--- src/rtl/usb_tx_controller_if.sv ---
// Signal bundle for usb_tx_controller: the byte push handshake plus the FT245 write-side pins.
interface usb_tx_controller_if;
  logic [7:0] in_data;
  logic       in_valid;
  logic       in_ready;
  logic       txe_n_raw;
  logic       bus_busy;
  logic [7:0] data_bus_out;
  logic       data_out_enable;
  logic       wr_n;
  logic       tx_active;

  modport master (
    output in_data, in_valid, txe_n_raw, bus_busy,
    input  in_ready, data_bus_out, data_out_enable, wr_n, tx_active
  );

  modport slave (
    input  in_data, in_valid, txe_n_raw, bus_busy,
    output in_ready, data_bus_out, data_out_enable, wr_n, tx_active
  );
endinterface

--- src/rtl/usb_tx_controller.sv ---
// FT245 transmit path: byte FIFO feeding a paced WR# strobe sequencer that shares the bus with the receive side.
// Optional send-immediate pulse after the FIFO drains is enabled by defining USB_TX_SEND_IMMEDIATE_EN.
module usb_tx_controller #(
  parameter int DEPTH          = 16,
  parameter int ADDR_W         = 4,
  parameter int WR_CYCLES      = 3,
  parameter int RECOVER_CYCLES = 4
`ifdef USB_TX_SEND_IMMEDIATE_EN
  , parameter int SI_CYCLES    = 13
`endif
) (
  input  logic                clk,
  input  logic                reset,
  usb_tx_controller_if.slave  bus,
  output logic [ADDR_W:0]     fifo_count,
  output logic [2:0]          state_out
`ifdef USB_TX_SEND_IMMEDIATE_EN
  , output logic              si_wu_n
`endif
);

  localparam int CNT_W = 8;

  typedef enum logic [2:0] {
    IDLE    = 3'd0,
    SETUP   = 3'd1,
    STROBE  = 3'd2,
    HOLD    = 3'd3,
    RECOVER = 3'd4
`ifdef USB_TX_SEND_IMMEDIATE_EN
    , SI    = 3'd5
`endif
  } state_t;

  state_t              state_q, state_d;
  logic [CNT_W-1:0]    cnt_q, cnt_d;
  logic                sync1_q, txe_n_s_q;
  logic                rdy_q;
  logic [ADDR_W-1:0]   wr_ptr_q, wr_ptr_d, rd_ptr_q, rd_ptr_d;
  logic [ADDR_W:0]     count_q, count_d;
  logic [7:0]          mem_q [DEPTH];
  logic [7:0]          dout_q, dout_d;
  logic                wr_n_q, wr_n_d;
  logic                oe_q, oe_d;
  logic                active_q, active_d;
  logic                push, pop;
`ifdef USB_TX_SEND_IMMEDIATE_EN
  logic                si_q, si_d;
`endif

  assign bus.in_ready        = rdy_q && (count_q != (ADDR_W+1)'(DEPTH));
  assign bus.data_bus_out    = dout_q;
  assign bus.data_out_enable = oe_q;
  assign bus.wr_n            = wr_n_q;
  assign bus.tx_active       = active_q;
  assign fifo_count          = count_q;
  assign state_out           = state_q;
`ifdef USB_TX_SEND_IMMEDIATE_EN
  assign si_wu_n             = si_q;
`endif

  assign push = bus.in_valid && bus.in_ready;

  always_comb begin
    state_d = state_q;
    cnt_d   = cnt_q;
    pop     = 1'b0;
    case (state_q)
      IDLE: begin
        // bus_busy only matters here; once SETUP is entered the cycle always completes
        if ((count_q != '0) && !txe_n_s_q && !bus.bus_busy) begin
          state_d = SETUP;
          pop     = 1'b1;
        end
      end
      SETUP: begin
        state_d = STROBE;
        cnt_d   = '0;
      end
      STROBE: begin
        if (cnt_q == CNT_W'(WR_CYCLES - 1)) state_d = HOLD;
        else                                cnt_d   = cnt_q + CNT_W'(1);
      end
      HOLD: begin
        state_d = RECOVER;
        cnt_d   = '0;
      end
      RECOVER: begin
        if (cnt_q == CNT_W'(RECOVER_CYCLES - 1)) begin
          cnt_d = '0;
`ifdef USB_TX_SEND_IMMEDIATE_EN
          state_d = (count_q == '0) ? SI : IDLE;
`else
          state_d = IDLE;
`endif
        end else begin
          cnt_d = cnt_q + CNT_W'(1);
        end
      end
`ifdef USB_TX_SEND_IMMEDIATE_EN
      SI: begin
        if (cnt_q == CNT_W'(SI_CYCLES - 1)) state_d = IDLE;
        else                                cnt_d   = cnt_q + CNT_W'(1);
      end
`endif
      default: state_d = IDLE;
    endcase
  end

  always_comb begin
    wr_ptr_d = push ? wr_ptr_q + ADDR_W'(1) : wr_ptr_q;
    rd_ptr_d = pop  ? rd_ptr_q + ADDR_W'(1) : rd_ptr_q;
    count_d  = count_q;
    case ({push, pop})
      2'b10:   count_d = count_q + (ADDR_W+1)'(1);
      2'b01:   count_d = count_q - (ADDR_W+1)'(1);
      default: count_d = count_q;
    endcase
    // Pin outputs are registered from the next state so they change cleanly on the edge
    dout_d   = pop ? mem_q[rd_ptr_q] : dout_q;
    wr_n_d   = (state_d != STROBE);
    oe_d     = (state_d == SETUP) || (state_d == STROBE) || (state_d == HOLD);
    active_d = oe_d;
`ifdef USB_TX_SEND_IMMEDIATE_EN
    si_d     = (state_d != SI);
`endif
  end

  always_ff @(posedge clk) begin
    if (push) mem_q[wr_ptr_q] <= bus.in_data;
  end

  always_ff @(posedge clk) begin
    if (reset) begin
      state_q   <= IDLE;
      cnt_q     <= '0;
      sync1_q   <= 1'b1;
      txe_n_s_q <= 1'b1;
      rdy_q     <= 1'b0;
      wr_ptr_q  <= '0;
      rd_ptr_q  <= '0;
      count_q   <= '0;
      dout_q    <= '0;
      wr_n_q    <= 1'b1;
      oe_q      <= 1'b0;
      active_q  <= 1'b0;
`ifdef USB_TX_SEND_IMMEDIATE_EN
      si_q      <= 1'b1;
`endif
    end else begin
      state_q   <= state_d;
      cnt_q     <= cnt_d;
      sync1_q   <= bus.txe_n_raw;
      txe_n_s_q <= sync1_q;
      rdy_q     <= 1'b1;
      wr_ptr_q  <= wr_ptr_d;
      rd_ptr_q  <= rd_ptr_d;
      count_q   <= count_d;
      dout_q    <= dout_d;
      wr_n_q    <= wr_n_d;
      oe_q      <= oe_d;
      active_q  <= active_d;
`ifdef USB_TX_SEND_IMMEDIATE_EN
      si_q      <= si_d;
`endif
    end
  end

endmodule

--- src/flat_wrapper.sv ---
// flat-port wrapper written by rule: the top's interface ports become plain ports
module usb_tx_controller_flat 
#(
  parameter int DEPTH          = 16,
  parameter int ADDR_W         = 4,
  parameter int WR_CYCLES      = 3,
  parameter int RECOVER_CYCLES = 4

)
  (clk, reset, fifo_count, state_out, bus_in_data, bus_in_valid, bus_txe_n_raw, bus_bus_busy, bus_in_ready, bus_data_bus_out, bus_data_out_enable, bus_wr_n, bus_tx_active);
  usb_tx_controller_if bus_i ();
  input  logic clk;
  input  logic reset;
  output logic [ADDR_W:0] fifo_count;
  output logic [2:0] state_out;
  input wire logic [$bits(bus_i.in_data)-1:0] bus_in_data;
  input wire logic [$bits(bus_i.in_valid)-1:0] bus_in_valid;
  input wire logic [$bits(bus_i.txe_n_raw)-1:0] bus_txe_n_raw;
  input wire logic [$bits(bus_i.bus_busy)-1:0] bus_bus_busy;
  output wire logic [$bits(bus_i.in_ready)-1:0] bus_in_ready;
  output wire logic [$bits(bus_i.data_bus_out)-1:0] bus_data_bus_out;
  output wire logic [$bits(bus_i.data_out_enable)-1:0] bus_data_out_enable;
  output wire logic [$bits(bus_i.wr_n)-1:0] bus_wr_n;
  output wire logic [$bits(bus_i.tx_active)-1:0] bus_tx_active;
  assign bus_i.in_data = bus_in_data;
  assign bus_i.in_valid = bus_in_valid;
  assign bus_i.txe_n_raw = bus_txe_n_raw;
  assign bus_i.bus_busy = bus_bus_busy;
  assign bus_in_ready = bus_i.in_ready;
  assign bus_data_bus_out = bus_i.data_bus_out;
  assign bus_data_out_enable = bus_i.data_out_enable;
  assign bus_wr_n = bus_i.wr_n;
  assign bus_tx_active = bus_i.tx_active;
  usb_tx_controller #(.DEPTH(DEPTH), .ADDR_W(ADDR_W), .WR_CYCLES(WR_CYCLES), .RECOVER_CYCLES(RECOVER_CYCLES)) u_core (.clk(clk), .reset(reset), .bus(bus_i), .fifo_count(fifo_count), .state_out(state_out));
endmodule
--- config.mk ---
export PLATFORM = asap7
export DESIGN_NAME = usb_tx_controller_flat
export DESIGN_NICKNAME = d
export VERILOG_FILES = /design/src/rtl/usb_tx_controller_if.sv /design/src/rtl/usb_tx_controller.sv /design/src/flat_wrapper.sv
export SDC_FILE = /design/constraint.sdc
export NUM_CORES = 1
export LEC_CHECK = 0
export BUFFER_PORTS_ARGS = -buffer_cell BUFx2_ASAP7_75t_R
export CORE_MARGIN = 0.5
export CORE_UTILIZATION = 40
export CORNER = BC
export DETAILED_ROUTE_END_ITERATION = 12
export REMOVE_ABC_BUFFERS = 1
export SYNTH_ARGS = -nofsm -noshare
export SYNTH_HDL_FRONTEND = slang
export SYNTH_SLANG_ARGS = --single-unit
export TNS_END_PERCENT = 50
--- constraint.sdc ---
# times in ps, capacitances in fF
create_clock -name clk -period 320 [get_ports clk]
set_input_delay 32 -clock clk [delete_from_list [all_inputs] [get_ports clk]]
set_output_delay 32 -clock clk [all_outputs]
set_load 5 [all_outputs]
# Word-level counts from Yosys, hierarchy flattened
# Memories as Yosys holds them, arrays and structs flattened. A register that Yosys moved wholly into a read port is not among the register bits.
# Index checks and enable logic that the tools add are counted.
[classes]
muxes = 13
n_reduce_logical = 14
n_eq_ne = 14
add_sub_neg = 5
[ops]
columns = ["cell", "n"]
rows = [
  ["one-hot mux 8 bit (3 select lines)", 1],
  ["== test 8 x 2 -> 1 bit (second input constant)", 2],
  ["two-way mux 8 bit", 2],
  ["one-hot mux 3 bit (5 select lines)", 1],
  ["== test 3 x 2 -> 1 bit (second input constant)", 4],
  ["one-hot mux 5 bit (2 select lines)", 1],
  ["two-way mux 3 bit", 3],
  ["adder 4 x 1 -> 4 bit (second input constant)", 2],
  ["adder 8 x 1 -> 8 bit (second input constant)", 1],
  ["== test 3 x 1 -> 1 bit (second input constant)", 2],
  ["adder 5 x 1 -> 5 bit (second input constant)", 1],
  ["two-way mux 1 bit", 5],
  ["inequality test 5 bit (second input constant)", 1],
  ["nonzero test 5 bit", 1],
  ["subtractor 5 x 1 -> 5 bit (second input constant)", 1],
  ["logical AND 1 bit", 4],
  ["== test 3 bit (second input constant)", 1],
  ["logical NOT 3 bit", 1],
  ["inequality test 3 x 2 -> 1 bit (second input constant)", 1],
  ["nonzero test 3 bit", 1],
  ["== test 2 x 1 -> 1 bit (second input constant)", 1],
  ["== test 2 bit (second input constant)", 1],
  ["logical NOT 1 bit", 2],
  ["logical OR 1 bit", 2],
  ["4 further kinds", 4],
]
[word_totals]
ram_bits = 128
regBits = 29
inputBits = 13
mem_count = 1
wordCells = 57
output_inout_bits = 20
[memory_table]
columns = ["memory", "depth", "word_bits", "rd", "rd_ports_with_merged_regs", "wr", "line_no", "rtl"]
rows = [
  ["u_core.mem_q", 16, 8, 1, 1, 1, "usb_tx_controller.sv:41", "logic [7:0] mem_q [DEPTH];"],
]

# Longest topological paths before layout
# Gate-level depths: netlist of run 1.
[depth]
word_depth = 8
ltp_mapped = 13
mapped_depth_nobuf = 10

# Worst setup path before layout of run 1
# OpenSTA, ideal clock, no wires.
[synth_timing]
path_kind = "reg2reg"
start = "register u_core.count_q[4], in the netlist u_core.fifo_count[4]"
end = "register u_core.count_q[3], in the netlist u_core.fifo_count[3]"
path_stages_with_launch = 13
period_less_slack_ps = 302.5
path_buffers = 2
path_slack_ps = 17.5
t_arrival_ps = 287.4
cell_sequence = "DFFHQNx1 > AND5x1 > OR5x1 > BUFx2 > BUFx2 > NOR2x1 > FAx1 > INVx1 > FAx1 > INVx1 > OR3x4 > NAND2x1 > AO21x1"
[synth_via]
elab_chain_len = 7
elab_cells_between_ends = 12
cone_classes = "eq/ne (3); mux (3); reduce/logical (6)"
[synth_lines]
columns = ["element", "line_no", "rtl"]
rows = [
  ["start, declared", "usb_tx_controller.sv:40", "logic [ADDR_W:0] count_q, count_d;"],
  ["start signal, assigned", "usb_tx_controller.sv:158", "count_q <= count_d;"],
  ["nonzero test 5 bit", "usb_tx_controller.sv:71", "if ((count_q != '0) && !txe_n_s_q && !bus.bus_busy) begin"],
  ["logical AND 1 bit (2 in series)", "usb_tx_controller.sv:71", ""],
  ["two-way mux 1 bit", "usb_tx_controller.sv:71", ""],
  ["two-way mux 1 bit", "usb_tx_controller.sv:68", "case (state_q)"],
  ["== test 2 x 1 -> 1 bit / == test 2 bit (equally long branches)", "usb_tx_controller.sv:114", "case ({push, pop})"],
  ["one-hot mux 5 bit (2 select lines) / nonzero test 2 bit (equally long branches)", "--", ""],
]
# Parallel ways exist; a longest one is shown, timed or not.
# A chain may end at the register's enable or synchronous reset.

# Worst setup path after layout of run 1
# Same ends and word-level chain as after synthesis.

==> results of run 1 <==
-- cell type report --
type | count | area (sq um) | area share
multi-input cells | 572 | 56.6 | 0.468
flip-flops and latches | 165 | 48.1 | 0.398
clock buffers | 24 | 4.53 | 0.0375
repair buffers | 47 | 3.65 | 0.0301
well taps | 124 | 3.62 | 0.0299
inverters | 80 | 3.59 | 0.0296
clock inverters | 7 | 0.933 | 0.00771
-- power groups by stage --
stage | clock, mW | combinational (mW) | sequential (mW)
after global routing | 0.759 | 0.241 | 0.912
after CTS | 0.734 | 0.230 | 0.910
after global placement | 0 | 0.227 | 0.935
final | 0.727 | 0.230 | 0.909
after floorplan | 0 | 0.191 | 0.935
after detailed placement | 0 | 0.228 | 0.935
-- per-stage QoR --
step                      area (sq um)  setup slack, ps  hold WS [ps]  power [mW]   util
after detailed placement           115             61.1          31.6        1.16  0.408
after global placement             115             61.4          31.9        1.16  0.408
after global routing               121             54.9         0.169        1.91  0.429
after CTS                          121             61.1        0.0851        1.87  0.428
after floorplan                    108             -151          27.3        1.13      -
final                              121             62.8          1.23        1.87  0.429
-- placed cells by master (no fill, tap or decap), types with 3 or more instances in the layout --
| cell | n |
|---|---|
| OA33x2 | 4 |
| AND5x1 | 4 |
| NAND3x1 | 3 |
| OR3x1 | 20 |
| NAND2x1 | 98 |
| AOI221x1 | 12 |
| AO221x1 | 3 |
| BUFx4f | 3 |
| OAI21x1 | 19 |
| INVx1 | 77 |
| DFFHQNx1 | 164 |
| INVx3 | 3 |
| AND4x1 | 8 |
| INVx6 | 4 |
| BUFx2 | 42 |
| OR4x1 | 7 |
| OA211x2 | 52 |
| AO21x1 | 121 |
| BUFx3 | 5 |
| AND2x2 | 49 |
| OA21x2 | 27 |
| NOR2x1 | 84 |
| AO22x1 | 6 |
| AND3x1 | 24 |
| OR2x2 | 4 |
| BUFx10 | 16 |
| XNOR2x2 | 8 |
| AOI21x1 | 3 |
-- kinds of logic (layout without fill, tap and decap cells) --
| logic type | count (synthesis) | in the layout | synth area share |
|---|---|---|---|
| buffers and inverters | 160 | 158 | 0.0858 |
| adders and majority gates | 2 | 2 | 0.00356 |
| DFF | 165 | 165 | 0.420 |
| and+or+nand+nor | 309 | 309 | 0.243 |
| xor gates and xnor gates | 9 | 9 | 0.0126 |
| AOI/OAI and AO/OA | 252 | 252 | 0.235 |
-- final timing paths --
kind	from	to	cells after the start	slack [ps]
max	u_core.fifo_count[4]	u_core.fifo_count[3]	10	63
min	bus_in_data[7]	u_core.mem_q[0][7]	2	1
max reg2reg	u_core.fifo_count[4]	u_core.fifo_count[3]	10	63
min reg2reg	u_core.sync1_q	u_core.txe_n_s_q	1	30
-- registers in the layout, indices dropped and copies added, names as in the netlist --
name and flops:
u_core.state_out 3, u_core.fifo_count 5, u_core.cnt_q 8, u_core.rd_ptr_q 4, u_core.rdy_q 1, u_core.wr_ptr_q 4, u_core.sync1_q 1, u_core.bus.data_out_enable 1
u_core.bus.wr_n 1, u_core.mem_q 128, u_core.bus.data_bus_out 8, u_core.txe_n_s_q 1
-- repair_timing --
| action | CTS | global route |
|---|---|---|
| setup buffers | 0 | 0 |
| hold buffers | 4 | 4 |
| endpoints found under the hold margin | 4 | 7 |
-- layer usage --
metal	share of wire	global-route usage
M2	0.46	0.204
M3	0.48	0.165
M4	0.049	0.0207
M5	0.012	0.0175
M6	0	0
M7	0	0
-- worst max-delay path, cell delays in order (launching register included) --
cell,delay [ps]
DFFHQNx1,48
AND5x1,31
OR5x1,21
NOR2x1,18
FAx1,20
INVx1,17
FAx1,19
INVx1,14
OR3x4,35
AND4x1,14
AO21x1,15
==> out/metrics.yaml, run 1 <==
clock_path_buffers: 2
placeableCoreArea_sq_um: 282
setup_violations: 0
cts-resized-gates: 0
num_rows: 62
htree_num_levels: 4
drive_gt1_frac: 0.263
ys_top_cells_by_count: "165 x DFFHQNx1, 121 x AO21x1, 98 x NAND2x1"
power_density_nw_per_um2: 15400
antenna_cells: 0
grt_pass1_vias: 6448
numCtsBuffers: 17
firstDrtPassIters: 3
drv_slew: 0
p_sw_uw: 463
fill_cells: 1427
avgSynthCellArea_sq_um: 0.128
final.setup.tns_ps: 0
wl_m4_microns: 106
initial_core_util: 0.406
grt_max_degree: 84
gp_congestion: 0.548
grt_pass1_wl_mm: 3.35
synthArstFlopShare: 0
syn_area_sq_um: 115
seqPwrFrac: 0.487
worstHoldPathType: "input port to flop"
synth.distinct_cells: 40
wl_m2_microns: 991
wl_m3_mm: 1.04
drcViolationCount: 0
clockPowerShare: 0.389
finalHoldViolations: 0
clock_skew_ps: 4.38
pwr-share-comb: 0.123
fmax_ghz: 3.89
min_period_over_period: 0.804
ys_ff_latch: 165
cp-end-kind: "flop"
portBuffers: 32
yosysWarnings: 1
hpwlAfterDp_mm: 1.37
fin_crit_ps: 257
tightest_slew_ps: 142
grt.overflow.total: 0
cts_root_buf: "BUFx4"
areaGrowthSynthToFinish_pct: 5.68
wl_mm: 2.16
crit_type: "flop to flop"
synth_top_cell_area_share: 0.420
synth_seq_area_share: 0.420
ys.flop_type: "DFFHQNx1"
drtAntennaViolNets: 0
die_w_microns: 17.9
placedCellCount: 980
synth_area_leader_cell: "DFFHQNx1"
static-leakage-power_nw: 79.4
synth.area.top_cells: "DFFHQNx1 42%, AO21x1 9.2%, NAND2x1 7.5%"
ir_worst_vdd_mv: 4.07
cts_tree: "built"
arrival_ps: 316
fp.dieH_microns: 17.9
internal-power_mw: 1.40
groute.usage.overall: 0.0835
critPathRequiredTime_ps: 379
status: "finished, final reports clean"
layout.cells.non_filler: 1019
clock-sinks: 165
vias: 7246
cp_max_fo: 3
clock_latency_ps: 65
maxCapViolations: 0
wire_per_inst_microns: 2.12
vias_per_cell: 7.11
io_pins: 33
switching_share: 0.248
slew_headroom: 0.558
rsz0062_at_grt: "no"
layout.nets: 898
die-area_sq_um: 321
cp-start-kind: "flop"
netlist_instances: 897
path_clk_slew_ps: 13
drtIter0Drc: 144
yosysMostFrequentCell: "DFFHQNx1"
Power figures use the tool's default switching activity.
==> run 2, diff against run 1 <==
==> constraint.sdc (replaced) <==
# times in ps, capacitances in fF
create_clock -name clk -period 260 [get_ports clk]
set_input_delay 26 -clock clk [delete_from_list [all_inputs] [get_ports clk]]
set_output_delay 26 -clock clk [all_outputs]
set_load 5 [all_outputs]
==> out/metrics.yaml, run 2 (synthesized netlist as in run 1, its figures left out) <==
grt_pass1_vias: 6596
path_depth: 5
cts-resized-gates: 0
fp.dieH_microns: 17.9
drtAntennaViolNets: 0
cts_root_buf: "BUFx4"
wire_per_inst_microns: 2.05
portBuffers: 32
slowest_stage: "OA211x2"
whs_ps: 5.10
rsz0062_at_grt: "no"
status: "finished, violations left"
worstPathCellList: "BUFx24, OA211x2, OR3x1, AO22x1, OA211x2"
drcViolationCount: 0
wl_mm: 2.15
io_pins: 33
fill_cells: 1436
worstHoldPathType: "input port to flop"
min_period_over_period: 1.01
total_power_mw: 2.49
clock_skew_ps: 5.56
numCtsBuffers: 17
gp_congestion: 0.539
slew_headroom: 0.363
power_density_nw_per_um2: 19900
grt_max_degree: 84
die-area_sq_um: 321
drtIter0Drc: 163
cp-start-kind: "flop"
cp_common_cell: "OA211x2"
grt_pass1_wl_mm: 3.39
hpwlAfterDp_mm: 1.38
static-leakage-power_nw: 84.7
drv_slew: 0
vias: 7420
preCtsSetupSlack_ps: 3.09
violations: "negative setup slack"
layout.nets: 924
clock-sinks: 165
clock_path_buffers: 2
crit_type: "flop to flop"
die_w_microns: 17.9
firstDrtPassIters: 3
path_buf_inv: 1
critPathMaxStageDelay_ps: 56
num_rows: 62
groute.usage.overall: 0.0841
ir_worst_vdd_mv: 7.24
seqCellArea_sq_um: 48.1
arrival_ps: 321
finalHoldViolations: 0
clock_latency_ps: 65
areaGrowthSynthToFinish_pct: 9.18
mostFrequentLayoutCell: "DFFHQNx1"
cp_top_family: "compound AO/OA/AOI/OAI gates"
setup_violations: 1
grt.overflow.total: 0
initial_core_util: 0.406
placeableCoreArea_sq_um: 282
critPathRequiredTime_ps: 319
vias_per_cell: 7.09
cp-end-kind: "flop"
cp_max_fo: 83
multiInputGateArea_sq_um: 56.6
setup_ws_ps: -1.45
worstRegToRegCells: 5
most-common-layout-cells: "164 x DFFHQNx1, 121 x AO21x1, 98 x NAND2x1"
fmax_ghz: 3.82
cts_tree: "built"
fin_crit_ps: 261
antenna_cells: 0
drive_gt1_frac: 0.284
largest_register_ff_count: 128
htree_num_levels: 4
tightest_slew_ps: 204
top_register: "u_core.mem_q"
maxCapViolations: 0
path_clk_slew_ps: 13
min_path_cells: 4
run 2: worst reg2reg max path: cells and delay by family (launching register included):
family,cells,stage delay (ps)
compound gates,3,164
flops,1,48
buf+inv,1,25
simple gates,1,22
run 2: routing by layer:
| metal | vias up | wire length [microns] | track usage |
|---|---|---|---|
| M7 | - | 0 | 0 |
| M5 | 0 | 22 | 0.0148 |
| M1 | 3020 | - | - |
| M2 | 4130 | 983 | 0.209 |
| M3 | 252 | 1040 | 0.167 |
| M4 | 18 | 104 | 0.0188 |
| M6 | 0 | 0 | 0 |
run 2: path summary, 6_finish.rpt:
kind / slack (ps) / to / startpoint
min: 5 / u_core.cnt_q[2] / reset
max reg2reg: -1 / u_core.bus.data_bus_out[2] / u_core.rd_ptr_q[0]
min reg2reg: 35 / u_core.txe_n_s_q / u_core.sync1_q
max: -1 / u_core.bus.data_bus_out[2] / u_core.rd_ptr_q[0]
run 2: power by group:
part           internal (mW)  switching [mW]  leakage, nW
Clock                  0.653           0.428         6.38
Sequential              1.07          0.0526         23.4
Combinational          0.166           0.122         54.8
Total                   1.88           0.602         84.7
run 2: metrics by stage:
stage	util	instances	area [sq um]	setup TNS, ps
floorplan	-	817	108	-1828
global placement	0.415	999	117	0
detailed placement	0.415	999	117	0
CTS	0.443	1044	125	0
global route	0.443	1046	125	0
finish	0.443	1046	125	-1.45
run 2: final cells by class:
class                   instances  share of cell area
multi-input cells             572               0.453
flip-flops and latches        165               0.385
repair buffers                 73              0.0500
clock buffers                  24              0.0452
well taps                     124              0.0289
inverters                      80              0.0287
clock inverters                 8             0.00968
run 2: repair_timing:
action	CTS	global route
hold buffers	13	0
endpoints found under the setup margin	0	1
setup buffers	0	2
hold endpoints to repair	119	0
==> run 3, diff against run 2 <==
--- a/config.mk
+++ b/config.mk
@@ -6,9 +6,11 @@
 export NUM_CORES = 1
 export LEC_CHECK = 0
 export BUFFER_PORTS_ARGS = -buffer_cell BUFx2_ASAP7_75t_R
+export CORE_ASPECT_RATIO = 1.1
 export CORE_MARGIN = 0.5
 export CORE_UTILIZATION = 40
 export CORNER = BC
+export CTS_BUF_LIST = BUFx4_ASAP7_75t_R BUFx8_ASAP7_75t_R
 export DETAILED_ROUTE_END_ITERATION = 12
 export REMOVE_ABC_BUFFERS = 1
 export SYNTH_ARGS = -nofsm -noshare
==> out/metrics.yaml, run 3 (synthesized netlist as in run 1, its figures left out) <==
status: "finished, final reports clean"
areaGrowthSynthToFinish_pct: 7.75
portBuffers: 32
clock_path_buffers: 2
fin_crit_ps: 251
firstDrtPassIters: 4
drcViolationCount: 0
placeableCoreArea_sq_um: 282
wl_m2_microns: 966
worstHoldPathType: "input port to flop"
drive_gt1_frac: 0.285
setup_violations: 0
whs_ps: 7.73
clock_latency_ps: 60
preCtsSetupSlack_ps: 2.30
static-leakage-power_nw: 81.6
top_register: "u_core.mem_q"
fill_cells: 1452
largest_register_ff_count: 128
mostFrequentLayoutCell: "DFFHQNx1"
layout.cells.non_filler: 1053
grt.overflow.total: 0
total_power_mw: 2.16
groute.usage.overall: 0.0842
pwr-share-comb: 0.134
internal-power_mw: 1.60
most-common-layout-cells: "164 x DFFHQNx1, 121 x AO21x1, 98 x NAND2x1"
drtIter0Drc: 168
htree_num_levels: 4
cp_max_fo: 4
numCtsBuffers: 17
setup_ws_ps: 9.41
antenna_cells: 0
final.setup.tns_ps: 0
clock_skew_ps: 4.53
layout.nets: 925
final_area_sq_um: 123
maxCapViolations: 0
seqCellArea_sq_um: 48.1
ff2ff_setup_slack_ps: 9
wl_m4_microns: 126
initial_core_util: 0.406
drtAntennaViolNets: 0
placed_area_sq_um: 117
crit_type: "flop to flop"
wl_m3_mm: 1.06
wire_per_inst_microns: 2.07
num_rows: 65
clockPowerShare: 0.350
fin_util: 0.437
grt_pass1_wl_mm: 3.41
die-area_sq_um: 321
power_density_nw_per_um2: 17500
fp.dieH_microns: 18.7
wl_mm: 2.18
gp_congestion: 0.549
finalHoldViolations: 0
clock-sinks: 165
switching_share: 0.263
cts_tree: "built"
hpwlAfterDp_mm: 1.40
grt_max_degree: 66
cp-end-kind: "flop"
rsz0062_at_grt: "no"
die_w_microns: 17.1
tightest_slew_ps: 120
ir_worst_vdd_mv: 4.84
grt_pass1_vias: 6614
vias: 7403
slew_headroom: 0.625
fmax_ghz: 3.99
io_pins: 33
cp-start-kind: "flop"
seqPwrFrac: 0.516
arrival_ps: 311
multiInputGateArea_sq_um: 56.6
critPathRequiredTime_ps: 320
p_sw_uw: 569
cts_root_buf: "BUFx4"
vias_per_cell: 7.03
drv_slew: 0
min_period_over_period: 0.964
path_clk_slew_ps: 17
placedCellCount: 1007
[run 3: final timing paths]
| check | startpoint | end | cells after the start |
|---|---|---|---|
| setup reg to reg | u_core.fifo_count[3] | u_core.fifo_count[3] | 10 |
| setup / recovery | u_core.fifo_count[3] | u_core.fifo_count[3] | 10 |
| hold / removal | reset | u_core.cnt_q[2] | 4 |
| hold reg to reg | u_core.sync1_q | u_core.txe_n_s_q | 1 |
[run 3: timing repair]
item	4_1_cts	5_1_grt
setup endpoints to repair	0	1
gates resized for setup	0	0
hold endpoints to repair	34	12
setup buffers	0	1
hold buffers	11	2
[run 3: power groups by stage]
stage / Sequential, mW / Combinational (mW) / Clock, mW
finish: 1.12 / 0.290 / 0.758
global route: 1.12 / 0.304 / 0.797
CTS: 1.12 / 0.290 / 0.768
detailed placement: 1.15 / 0.285 / 0
global placement: 1.15 / 0.284 / 0
floorplan: 1.15 / 0.235 / 0
[run 3: layer usage]
metal  vias to the layer above  global-route usage  share of wire
M7                           -                   0              0
M5                           0              0.0162          0.012
M4                          36              0.0198          0.058
M1                        3022                   -              -
M2                        4088               0.203           0.44
M6                           0                   0              0
M3                         257               0.169           0.49
[run 3: cell type report]
cell class                 count  share of cell area
clock buffer                  20              0.0272
clock inverter                12              0.0145
inverter                      80              0.0291
tap                          130              0.0307
multi-input combinational    572               0.459
sequential                   165               0.390
timing repair buffer          74              0.0500
[run 3: critical path: stages, from the launching register on]
cell and delay, ps:
DFFHQNx1 45, AND5x1 31, OR5x1 21, NOR2x1 19
FAx1 20, INVx1 17, FAx1 19, INVx1 14
OR3x4 35, AND4x1 14, AO21x1 15
